$ cat config.mk
export PLATFORM = ihp-sg13g2
export DESIGN_NAME = fx2_async_fifo_port
export DESIGN_NICKNAME = d
export VERILOG_FILES = /design/src/rtl/fx2_async_fifo_port.sv
export SDC_FILE = /design/constraint.sdc
export NUM_CORES = 1
export LEC_CHECK = 0
export BUFFER_PORTS_ARGS = -buffer_cell sg13g2_buf_2
export CORE_MARGIN = 20
export CORE_UTILIZATION = 55
export DETAILED_ROUTE_END_ITERATION = 16
export PLACE_DENSITY = 0.9
export SETUP_SLACK_MARGIN = 0.15
export SLEW_MARGIN = 30
export SYNTH_ARGS = -nofsm -noshare
export SYNTH_HDL_FRONTEND = slang
export SYNTH_SLANG_ARGS = --single-unit
$ cat constraint.sdc
create_clock -name sys_clk -period 1.75 [get_ports sys_clk]
set_input_delay 0.35 -clock sys_clk [delete_from_list [all_inputs] [get_ports sys_clk]]
set_output_delay 0.35 -clock sys_clk [all_outputs]
set_load 0.03 [all_outputs]
$ cat src/rtl/fx2_async_fifo_port.sv
// Cycle-timed master for the CY7C68013 asynchronous slave-FIFO bus (EP2 read, EP6 write, PKTEND).
// Optional idle-timeout auto PKTEND is enabled by defining FX2_AUTO_PKTEND_EN.
module fx2_async_fifo_port #(
   parameter int ADDR_SETUP_CYC = 2,
   parameter int STROBE_CYC     = 3,
   parameter int RECOVER_CYC    = 4,
   parameter int IDLE_TIMEOUT   = 1024
) (
   input  logic       sys_clk,
   input  logic       sys_rst_n,
   input  logic [7:0] fd_in,
   output logic [7:0] fd_out,
   output logic       fd_oe,
   input  logic       flag_ep2_empty_n,
   input  logic       flag_ep6_full_n,
   output logic       slrd_n,
   output logic       slwr_n,
   output logic       sloe_n,
   output logic       pktend_n,
   output logic [1:0] fifoadr,
   output logic [7:0] rx_data,
   output logic       rx_valid,
   input  logic       rx_ready,
   input  logic [7:0] tx_data,
   input  logic       tx_valid,
   output logic       tx_ready,
   input  logic       tx_flush,
   output logic       busy
);

   localparam logic [3:0] S_IDLE       = 4'd0;
   localparam logic [3:0] S_RD_SETUP   = 4'd1;
   localparam logic [3:0] S_RD_STROBE  = 4'd2;
   localparam logic [3:0] S_RD_RECOVER = 4'd3;
   localparam logic [3:0] S_WR_SETUP   = 4'd4;
   localparam logic [3:0] S_WR_STROBE  = 4'd5;
   localparam logic [3:0] S_WR_RECOVER = 4'd6;
   localparam logic [3:0] S_PK_SETUP   = 4'd7;
   localparam logic [3:0] S_PK_STROBE  = 4'd8;
   localparam logic [3:0] S_PK_RECOVER = 4'd9;

   localparam int CNT_W = 8;
   localparam logic [CNT_W-1:0] SETUP_LAST   = CNT_W'(ADDR_SETUP_CYC - 1);
   localparam logic [CNT_W-1:0] STROBE_LAST  = CNT_W'(STROBE_CYC - 1);
   localparam logic [CNT_W-1:0] RECOVER_LAST = CNT_W'(RECOVER_CYC - 1);

   logic [3:0]       r_state;
   logic [CNT_W-1:0] r_cnt;
   logic [1:0]       r_ep2_sync;
   logic [1:0]       r_ep6_sync;
   logic             r_slrd_n;
   logic             r_slwr_n;
   logic             r_sloe_n;
   logic             r_pktend_n;
   logic [1:0]       r_fifoadr;
   logic             r_fd_oe;
   logic [7:0]       r_fd_out;
   logic [7:0]       r_rx_data;
   logic             r_rx_valid;
   logic             r_tx_ready;
   logic             r_busy;
   logic             r_flush_pend;
   logic             r_dirty;
   logic             r_rr;

   logic       w_rx_elig;
   logic       w_tx_elig;
   logic       w_fl_elig;
   logic [3:0] w_pick;
   logic [3:0] w_nxt;
   logic       w_enter;
   logic       w_rx_take;
   logic       w_in_wr;
   logic       w_auto;

   // Eligibility uses only synchronised flags; the holding register counts as free if it drains this cycle
   assign w_rx_elig = r_ep2_sync[1] && (!r_rx_valid || rx_ready);
   assign w_tx_elig = tx_valid && r_ep6_sync[1];
   assign w_fl_elig = r_flush_pend && r_dirty && r_ep6_sync[1];
   assign w_in_wr   = (r_state == S_WR_SETUP) || (r_state == S_WR_STROBE);
   assign w_rx_take = (r_state == S_RD_STROBE) && (r_cnt == STROBE_LAST);
   assign w_enter   = (w_nxt != r_state);

   always_comb begin
      w_pick = S_IDLE;
      if (w_fl_elig)
         w_pick = S_PK_SETUP;
      else if (w_rx_elig && w_tx_elig)
         w_pick = r_rr ? S_WR_SETUP : S_RD_SETUP;
      else if (w_rx_elig)
         w_pick = S_RD_SETUP;
      else if (w_tx_elig)
         w_pick = S_WR_SETUP;
   end

   // The last recovery cycle arbitrates directly so back-to-back bytes keep the 9-cycle period
   always_comb begin
      w_nxt = r_state;
      case (r_state)
         S_IDLE:       w_nxt = w_pick;
         S_RD_SETUP:   if (r_cnt == SETUP_LAST)   w_nxt = S_RD_STROBE;
         S_RD_STROBE:  if (r_cnt == STROBE_LAST)  w_nxt = S_RD_RECOVER;
         S_RD_RECOVER: if (r_cnt == RECOVER_LAST) w_nxt = w_pick;
         S_WR_SETUP:   if (r_cnt == SETUP_LAST)   w_nxt = S_WR_STROBE;
         S_WR_STROBE:  if (r_cnt == STROBE_LAST)  w_nxt = S_WR_RECOVER;
         S_WR_RECOVER: if (r_cnt == RECOVER_LAST) w_nxt = w_pick;
         S_PK_SETUP:   if (r_cnt == SETUP_LAST)   w_nxt = S_PK_STROBE;
         S_PK_STROBE:  if (r_cnt == STROBE_LAST)  w_nxt = S_PK_RECOVER;
         S_PK_RECOVER: if (r_cnt == RECOVER_LAST) w_nxt = w_pick;
         default:      w_nxt = S_IDLE;
      endcase
   end

`ifdef FX2_AUTO_PKTEND_EN
   logic [15:0] r_idle_cnt;

   assign w_auto = r_dirty && !tx_valid && (r_idle_cnt == 16'(IDLE_TIMEOUT - 1));

   always_ff @(posedge sys_clk or negedge sys_rst_n) begin
      if (!sys_rst_n)
         r_idle_cnt <= '0;
      else if (r_tx_ready || !r_pktend_n || !(r_dirty && !tx_valid) || w_auto)
         r_idle_cnt <= '0;
      else
         r_idle_cnt <= r_idle_cnt + 16'd1;
   end
`else
   assign w_auto = 1'b0;
`endif

   always_ff @(posedge sys_clk or negedge sys_rst_n) begin
      if (!sys_rst_n) begin
         r_state    <= S_IDLE;
         r_cnt      <= '0;
         r_ep2_sync <= 2'b00;
         r_ep6_sync <= 2'b00;
         r_rr       <= 1'b0;
      end else begin
         r_state    <= w_nxt;
         r_ep2_sync <= {r_ep2_sync[0], flag_ep2_empty_n};
         r_ep6_sync <= {r_ep6_sync[0], flag_ep6_full_n};
         if (w_enter || (r_state == S_IDLE))
            r_cnt <= '0;
         else
            r_cnt <= r_cnt + CNT_W'(1);
         if (w_enter && ((w_nxt == S_RD_SETUP) || (w_nxt == S_WR_SETUP)))
            r_rr <= ~r_rr;
      end
   end

   // Bus pins are registered from the next state so strobes leave the flops glitch-free
   always_ff @(posedge sys_clk or negedge sys_rst_n) begin
      if (!sys_rst_n) begin
         r_slrd_n   <= 1'b1;
         r_slwr_n   <= 1'b1;
         r_sloe_n   <= 1'b1;
         r_pktend_n <= 1'b1;
         r_fifoadr  <= 2'b00;
         r_fd_oe    <= 1'b0;
         r_fd_out   <= 8'h00;
         r_tx_ready <= 1'b0;
         r_busy     <= 1'b0;
      end else begin
         r_slrd_n   <= (w_nxt != S_RD_STROBE);
         r_slwr_n   <= (w_nxt != S_WR_STROBE);
         r_pktend_n <= (w_nxt != S_PK_STROBE);
         r_sloe_n   <= !((w_nxt == S_RD_SETUP) || (w_nxt == S_RD_STROBE));
         r_fifoadr  <= ((w_nxt >= S_WR_SETUP) && (w_nxt <= S_PK_RECOVER)) ? 2'b10 : 2'b00;
         r_fd_oe    <= (w_nxt == S_WR_SETUP) || (w_nxt == S_WR_STROBE) ||
                       ((w_nxt == S_WR_RECOVER) && (r_state != S_WR_RECOVER));
         r_tx_ready <= w_enter && (w_nxt == S_WR_SETUP);
         r_busy     <= (w_nxt != S_IDLE);
         if (w_enter && (w_nxt == S_WR_SETUP))
            r_fd_out <= tx_data;
      end
   end

   always_ff @(posedge sys_clk or negedge sys_rst_n) begin
      if (!sys_rst_n) begin
         r_rx_data    <= 8'h00;
         r_rx_valid   <= 1'b0;
         r_flush_pend <= 1'b0;
         r_dirty      <= 1'b0;
      end else begin
         if (w_rx_take) begin
            r_rx_data  <= fd_in;
            r_rx_valid <= 1'b1;
         end else if (r_rx_valid && rx_ready) begin
            r_rx_valid <= 1'b0;
         end
         if (w_enter && (w_nxt == S_PK_SETUP))
            r_dirty <= 1'b0;
         else if (w_enter && (w_nxt == S_WR_RECOVER))
            r_dirty <= 1'b1;
         // A flush with nothing written is dropped, except while a write is still on its way to dirty
         if (w_enter && (w_nxt == S_PK_SETUP))
            r_flush_pend <= 1'b0;
         else if (!r_dirty && !w_in_wr)
            r_flush_pend <= 1'b0;
         else if (tx_flush || w_auto)
            r_flush_pend <= 1'b1;
      end
   end

   assign slrd_n   = r_slrd_n;
   assign slwr_n   = r_slwr_n;
   assign sloe_n   = r_sloe_n;
   assign pktend_n = r_pktend_n;
   assign fifoadr  = r_fifoadr;
   assign fd_oe    = r_fd_oe;
   assign fd_out   = r_fd_out;
   assign rx_data  = r_rx_data;
   assign rx_valid = r_rx_valid;
   assign tx_ready = r_tx_ready;
   assign busy     = r_busy;

endmodule

==> impl_metrics.tcl, run 1 <==
set metrics [dict create \
    critPathRequiredTime_ns 1.85 \
    cts_tree "done" \
    instances_no_fill 315 \
    synthesis.nets 234 \
    drt_wl_total_um 8210 \
    synth.most_common_cell "dfrbpq_1" \
    synth-simple-area-share_pct 20.2 \
    synth_top_cell_area_share_pct 54.2 \
    root_buffer "buf_4" \
    place_congestion 0.500 \
    dp_hpwl_um 5930 \
    clk_path_buf_depth 2 \
    ys_ff_latch 44 \
    synth.top_cells.by_count "dfrbpq_1 (44), nor2_1 (20), mux2_1 (17)" \
    drt_iter0_markers 205 \
    grt_remaining_overflow 0 \
    syn_area_um2 3980 \
    cp_top_family "simple AND/OR/NAND/NOR gates" \
    drive_gt1_share_pct 29.5 \
    hold_violations 0 \
    cap_violations 0 \
    synthCells 211 \
    die_area_um2 15600 \
    fin_crit_ns 1.69 \
    clock-sinks 44 \
    core_um2 6710 \
    synth_warnings 1 \
    max_stage_delay_ns 0.27 \
    critPathMaxFanout 8 \
    synth_comb_area_leader "simple AND/OR/NAND/NOR gates" \
    p_per_area_nw_per_um2 844 \
    io_buffer_count 47 \
    vias_per_cell 6.20 \
    tns_ns 0 \
    tap_cells 0 \
    hold_slack_ns 0.193 \
    cp_num_buf_inv 2 \
    yosysTopAreaCell "dfrbpq_1" \
    worstHoldPathType "flop to flop" \
    ioPinCount 49 \
    skew_ns 0.00359 \
    place_inst 285 \
    die_w_um 125 \
    synth_xor_area_share_pct 4.02 \
    ys.flop_type "dfrbpq_1" \
    grt_max_degree 9 \
    antenna_cells 0 \
    drv_fanout 0 \
    crit_path_top_delay_cell "or4_2" \
    fp.dieH_um 125 \
    clk_pin_slew_ns 0.04 \
    wl_per_cell_um 26.1 \
    fin_crit_sh_pct 96.3 \
    post-route-util_pct 73.0 \
    critPathCaptureType "flop" \
    setup_violations 0 \
    synth_cell_types 36 \
    synth_mux_area_share_pct 8.76 \
    setup.worst_path.class "flop to flop" \
    area_delta_synth_final_pct 23.2 \
    synth.top_cells.by_area "dfrbpq_1 (54%), mux2_1 (7.8%), nor2_1 (3.7%)" \
    grt_pass1_vias 1848 \
    tightest_slew_ns 0.245 \
    p_leak_nw 148 \
    layout.nets 336 \
    max_slew_margin_pct 90.2 \
    rows 21 \
    start_util_pct 59.3 \
    fmax_mhz 593 \
    holdBufCountCts 0 \
    antenna_found_initial 0 \
    worstPathArrival_ns 1.79 \
    rsz0062_at_grt "yes" \
    cp-start-kind "flop" \
    drtPass1Iterations 4 \
    num_vias 1953 \
    seq_area_frac_synth_pct 54.2 \
    grt_pass1_wl_um 12400 \
    ant_nets 0 \
    clk_latency_ns 0.22 \
    slew_violations 0 \
    synth_compound_area_share_pct 6.80 \
    cts_max_level 3 \
    outcome "finished, final reports clean" \
    ir_worst_vdd_mv 8.62 \
    syn_area_per_cell_um2 18.8 \
    grtUsageTotal_pct 7.15 \
    worstPathCellList "or4_2 > nor2_2 > buf_2 > nand3_1 > and4_2 > mux2_2 > nand4_1 > nand2_2 > buf_8 > mux2_1" \
    drc 0 \
    cts_buffers 9 \
]
==> what timing repair did <==
action / 4_1_cts / 5_1_grt
pin swaps: 9 / 8
setup buffers: 11 / 6
endpoints found under the setup margin: 19 / 20
gates resized for setup: 19 / 5
==> cells by family (layout without fill, tap and decap cells) <==
kind of cell           Yosys count  in the layout
multiplexers                    19             19
flip-flops                      44             44
AO/OA/AOI/OAI                   26             26
buffers and inverters           25            129
AND/OR/NAND/NOR                 85             85
other                            1              1
XOR/XNOR                        11             11
==> metrics by stage <==
step	setup WS, ns	instance area (um2)	power (mW)
6_report	0.0649	4900	4.13
5_1_grt	-0.0518	4900	4.32
4_1_cts	0.101	4820	4.06
3_5_place_dp	-0.0169	4530	3.53
3_3_place_gp	0.0467	4530	3.46
2_1_floorplan	0.162	3980	3.10
==> routing by layer <==
| metal | vias to the layer above | track usage [%] | wire length, um |
|---|---|---|---|
| Metal1 | 958 | - | - |
| Metal3 | 113 | 9.05 | 2890 |
| Metal4 | 0 | 0.210 | 551 |
| Metal2 | 882 | 20.9 | 4770 |
| Metal5 | - | 0 | 0 |
==> registers in the layout, summed over array words and instances (netlist names), 2 cells and up <==
| register | cells |
|---|---|
| r_ep2_sync | 2 |
| r_state | 4 |
| fd_out | 8 |
| r_ep6_sync | 2 |
| rx_data | 8 |
| r_cnt | 8 |
==> where the power goes <==
part / switching (mW) / internal, mW
clock network: 0.209 / 0.195
registers: 0.130 / 1.84
logic: 0.982 / 0.774
total: 1.32 / 2.81
==> worst paths after layout <==
| check | from | endpoint | slack [ns] | cells past startpoint |
|---|---|---|---|---|
| min in group asynchronous | sys_rst_n | rx_data[3] | 0.47 | 2 |
| worst min-delay path | r_ep6_sync[0] | r_ep6_sync[1] | 0.19 | 0 |
| worst max-delay path | r_cnt[2] | fd_out[4] | 0.06 | 10 |
| max in group asynchronous | sys_rst_n | r_state[1] | 0.96 | 3 |
| worst max register to register | r_cnt[2] | fd_out[4] | 0.06 | 10 |
| worst min register to register | r_ep6_sync[0] | r_ep6_sync[1] | 0.19 | 0 |
==> area by class of cell <==
| cell class | instances | area [um2] |
|---|---|---|
| fill | 279 | 1810 |
| timing repair buffer | 100 | 846 |
| clock inverter | 4 | 21.8 |
| tie | 1 | 7.26 |
| multi-input combinational | 141 | 1630 |
| clock buffer | 9 | 131 |
| inverter | 16 | 88.9 |
| sequential | 44 | 2170 |
==> placed cells by master, fill, tap and decap left out, drive strengths merged, types with 7 or more instances in the layout <==
cell and count:
buf 109, dfrbpq 44, inv 20, nor2 20
mux2 19, nand2 13, o21ai 9, nand3 7
nor2b 7, a21oi 7
(Power assumes the default switching activity.)
==> run 2: changes to the inputs <==
Settings changed: RECOVER_POWER set to 100.
==> run 2 against run 1 <==
  * Sequential power is essentially flat
  * Global-route usage is the same
  * First-iteration DRC count shrank 11%
  * Die area is the same
  * Worst hold slack lost 0.00053 ns
==> impl_metrics.tcl, run 2 (synthesis gave the netlist of run 1 again) <==
set metrics [dict create \
    holdBufCountCts 0 \
    antenna_found_initial 0 \
    clock-sinks 44 \
    r2r_slack_ns 0.05 \
    cp-start-kind "flop" \
    ant_nets 0 \
    rsz0062_at_grt "yes" \
    root_buffer "buf_4" \
    tap_cells 0 \
    max_slew_margin_pct 90.2 \
    fp.dieH_um 125 \
    wl_metal2_um 4760 \
    grt_pass1_wl_um 12400 \
    critPathRequiredTime_ns 1.85 \
    drtPass1Iterations 4 \
    setup_violations 0 \
    ir_worst_vdd_mv 9.33 \
    clk_pin_slew_ns 0.04 \
    dp_hpwl_um 5930 \
    cts_tree "done" \
    wl_metal4_um 546 \
    critPathCaptureType "flop" \
    place_congestion 0.500 \
    drive_gt1_share_pct 21.0 \
    layout.nets 336 \
    wl_per_cell_um 26.0 \
    tns_ns 0 \
    hold_slack_ns 0.192 \
    drt_iter0_markers 183 \
    io_buffer_count 47 \
    fillers 298 \
    hold_path_depth 0 \
    grtUsageTotal_pct 7.15 \
    die_w_um 125 \
    fmax_mhz 589 \
    cts_buffers 9 \
    clk_path_buf_depth 2 \
    fin_crit_sh_pct 97.0 \
    holdCritStartpoint "r_ep6_sync[0]" \
    rows 21 \
    antenna_cells 0 \
    drt_wl_total_um 8190 \
    wl_metal3_um 2880 \
    num_vias 1943 \
    core_um2 6710 \
    setup.worst_path.class "flop to flop" \
    r2r-start "r_cnt[2]" \
    ioPinCount 49 \
    skew_ns 0.00314 \
    vias_per_cell 6.17 \
    start_util_pct 59.3 \
    p_per_area_nw_per_um2 838 \
    r2r_cells 10 \
    cap_violations 0 \
    holdPathEnd "r_ep6_sync[1]" \
    grt_remaining_overflow 0 \
    fin_crit_ns 1.70 \
    hold_violations 0 \
    die_area_um2 15600 \
    clk_latency_ns 0.22 \
    layout_common_cells "buf_1 (72), dfrbpq_1 (37), buf_2 (27)" \
    fin_total_pwr_mw 4.06 \
    r2r_end "fd_out[4]" \
    grt_max_degree 9 \
    outcome "finished, final reports clean" \
    worstHoldPathType "flop to flop" \
    cts_max_level 3 \
    slew_violations 0 \
    area_delta_synth_final_pct 21.8 \
    grt_pass1_vias 1848 \
    post-route-util_pct 72.2 \
    final_common_cell "buf_1" \
    tightest_slew_ns 0.246 \
    critPathMaxFanout 8 \
    drc 0 \
    drv_fanout 0 \
    p_leak_nw 146 \
    worstPathArrival_ns 1.80 \
]
-- run 2: cell count changes in the layout (fill, tap and decap cells not counted) --
| cell | before | now |
|---|---|---|
| buf_1 | 45 | 72 |
| buf_2 | 53 | 27 |
| buf_4 | 10 | 9 |
-- run 2: layout make-up --
| cell class | count | area, um2 | share of cell area (%) |
|---|---|---|---|
| clock buffer | 9 | 131 | 2.70 |
| clock inverter | 4 | 21.8 | 0.450 |
| inverter | 16 | 88.9 | 1.84 |
| multi-input combinational | 141 | 1630 | 33.8 |
| sequential | 44 | 2170 | 44.8 |
| tie | 1 | 7.26 | 0.150 |
| timing repair buffer | 100 | 791 | 16.3 |
-- run 2: how the worst max path moves through the flow --
stage,start,endpoint
after floorplan,r_cnt[4],fd_out[0]
after global placement,r_cnt[5],r_cnt[1]
after detailed placement,r_cnt[5],r_cnt[1]
after CTS,r_cnt[4],fd_out[4]
after global routing,r_cnt[4],fd_out[4]
final,r_cnt[2],fd_out[4]
-- run 2: per-layer routing --
| metal | share of wire [%] | global-route usage, % | up-vias |
|---|---|---|---|
| Metal3 | 35 | 9.05 | 109 |
| Metal5 | 0 | 0 | - |
| Metal4 | 6.7 | 0.210 | 0 |
| Metal2 | 58 | 20.9 | 874 |
| Metal1 | - | - | 960 |
-- run 2: repair_timing --
item / in CTS / in global routing
pin swaps: 9 / 8
endpoints found under the setup margin: 19 / 20
gates resized for setup: 19 / 5
setup buffers: 11 / 6
-- run 2: metrics by stage --
step,instances,worst slack (ns),cell area (um2)
after floorplan,211,0.162,3980
after global placement,285,0.0467,4530
after detailed placement,285,-0.0169,4530
after CTS,309,0.101,4820
after global routing,315,-0.0518,4840
final,315,0.0519,4840
-- run 2: where the power goes --
part / total (mW) / switching [mW] / internal, mW
Clock: 0.402 / 0.206 / 0.195
Sequential: 1.97 / 0.127 / 1.84
Combinational: 1.69 / 0.982 / 0.703
-- run 2: worst max-delay path: stages, from the launching register on --
cell      delay [ns]
dfrbpq_2        0.21
or4_2           0.27
nor2_2          0.08
buf_2           0.09
nand3_1         0.10
and4_2          0.14
mux2_2          0.16
nand4_1         0.18
nand2_2         0.08
buf_8           0.10
mux2_1          0.17
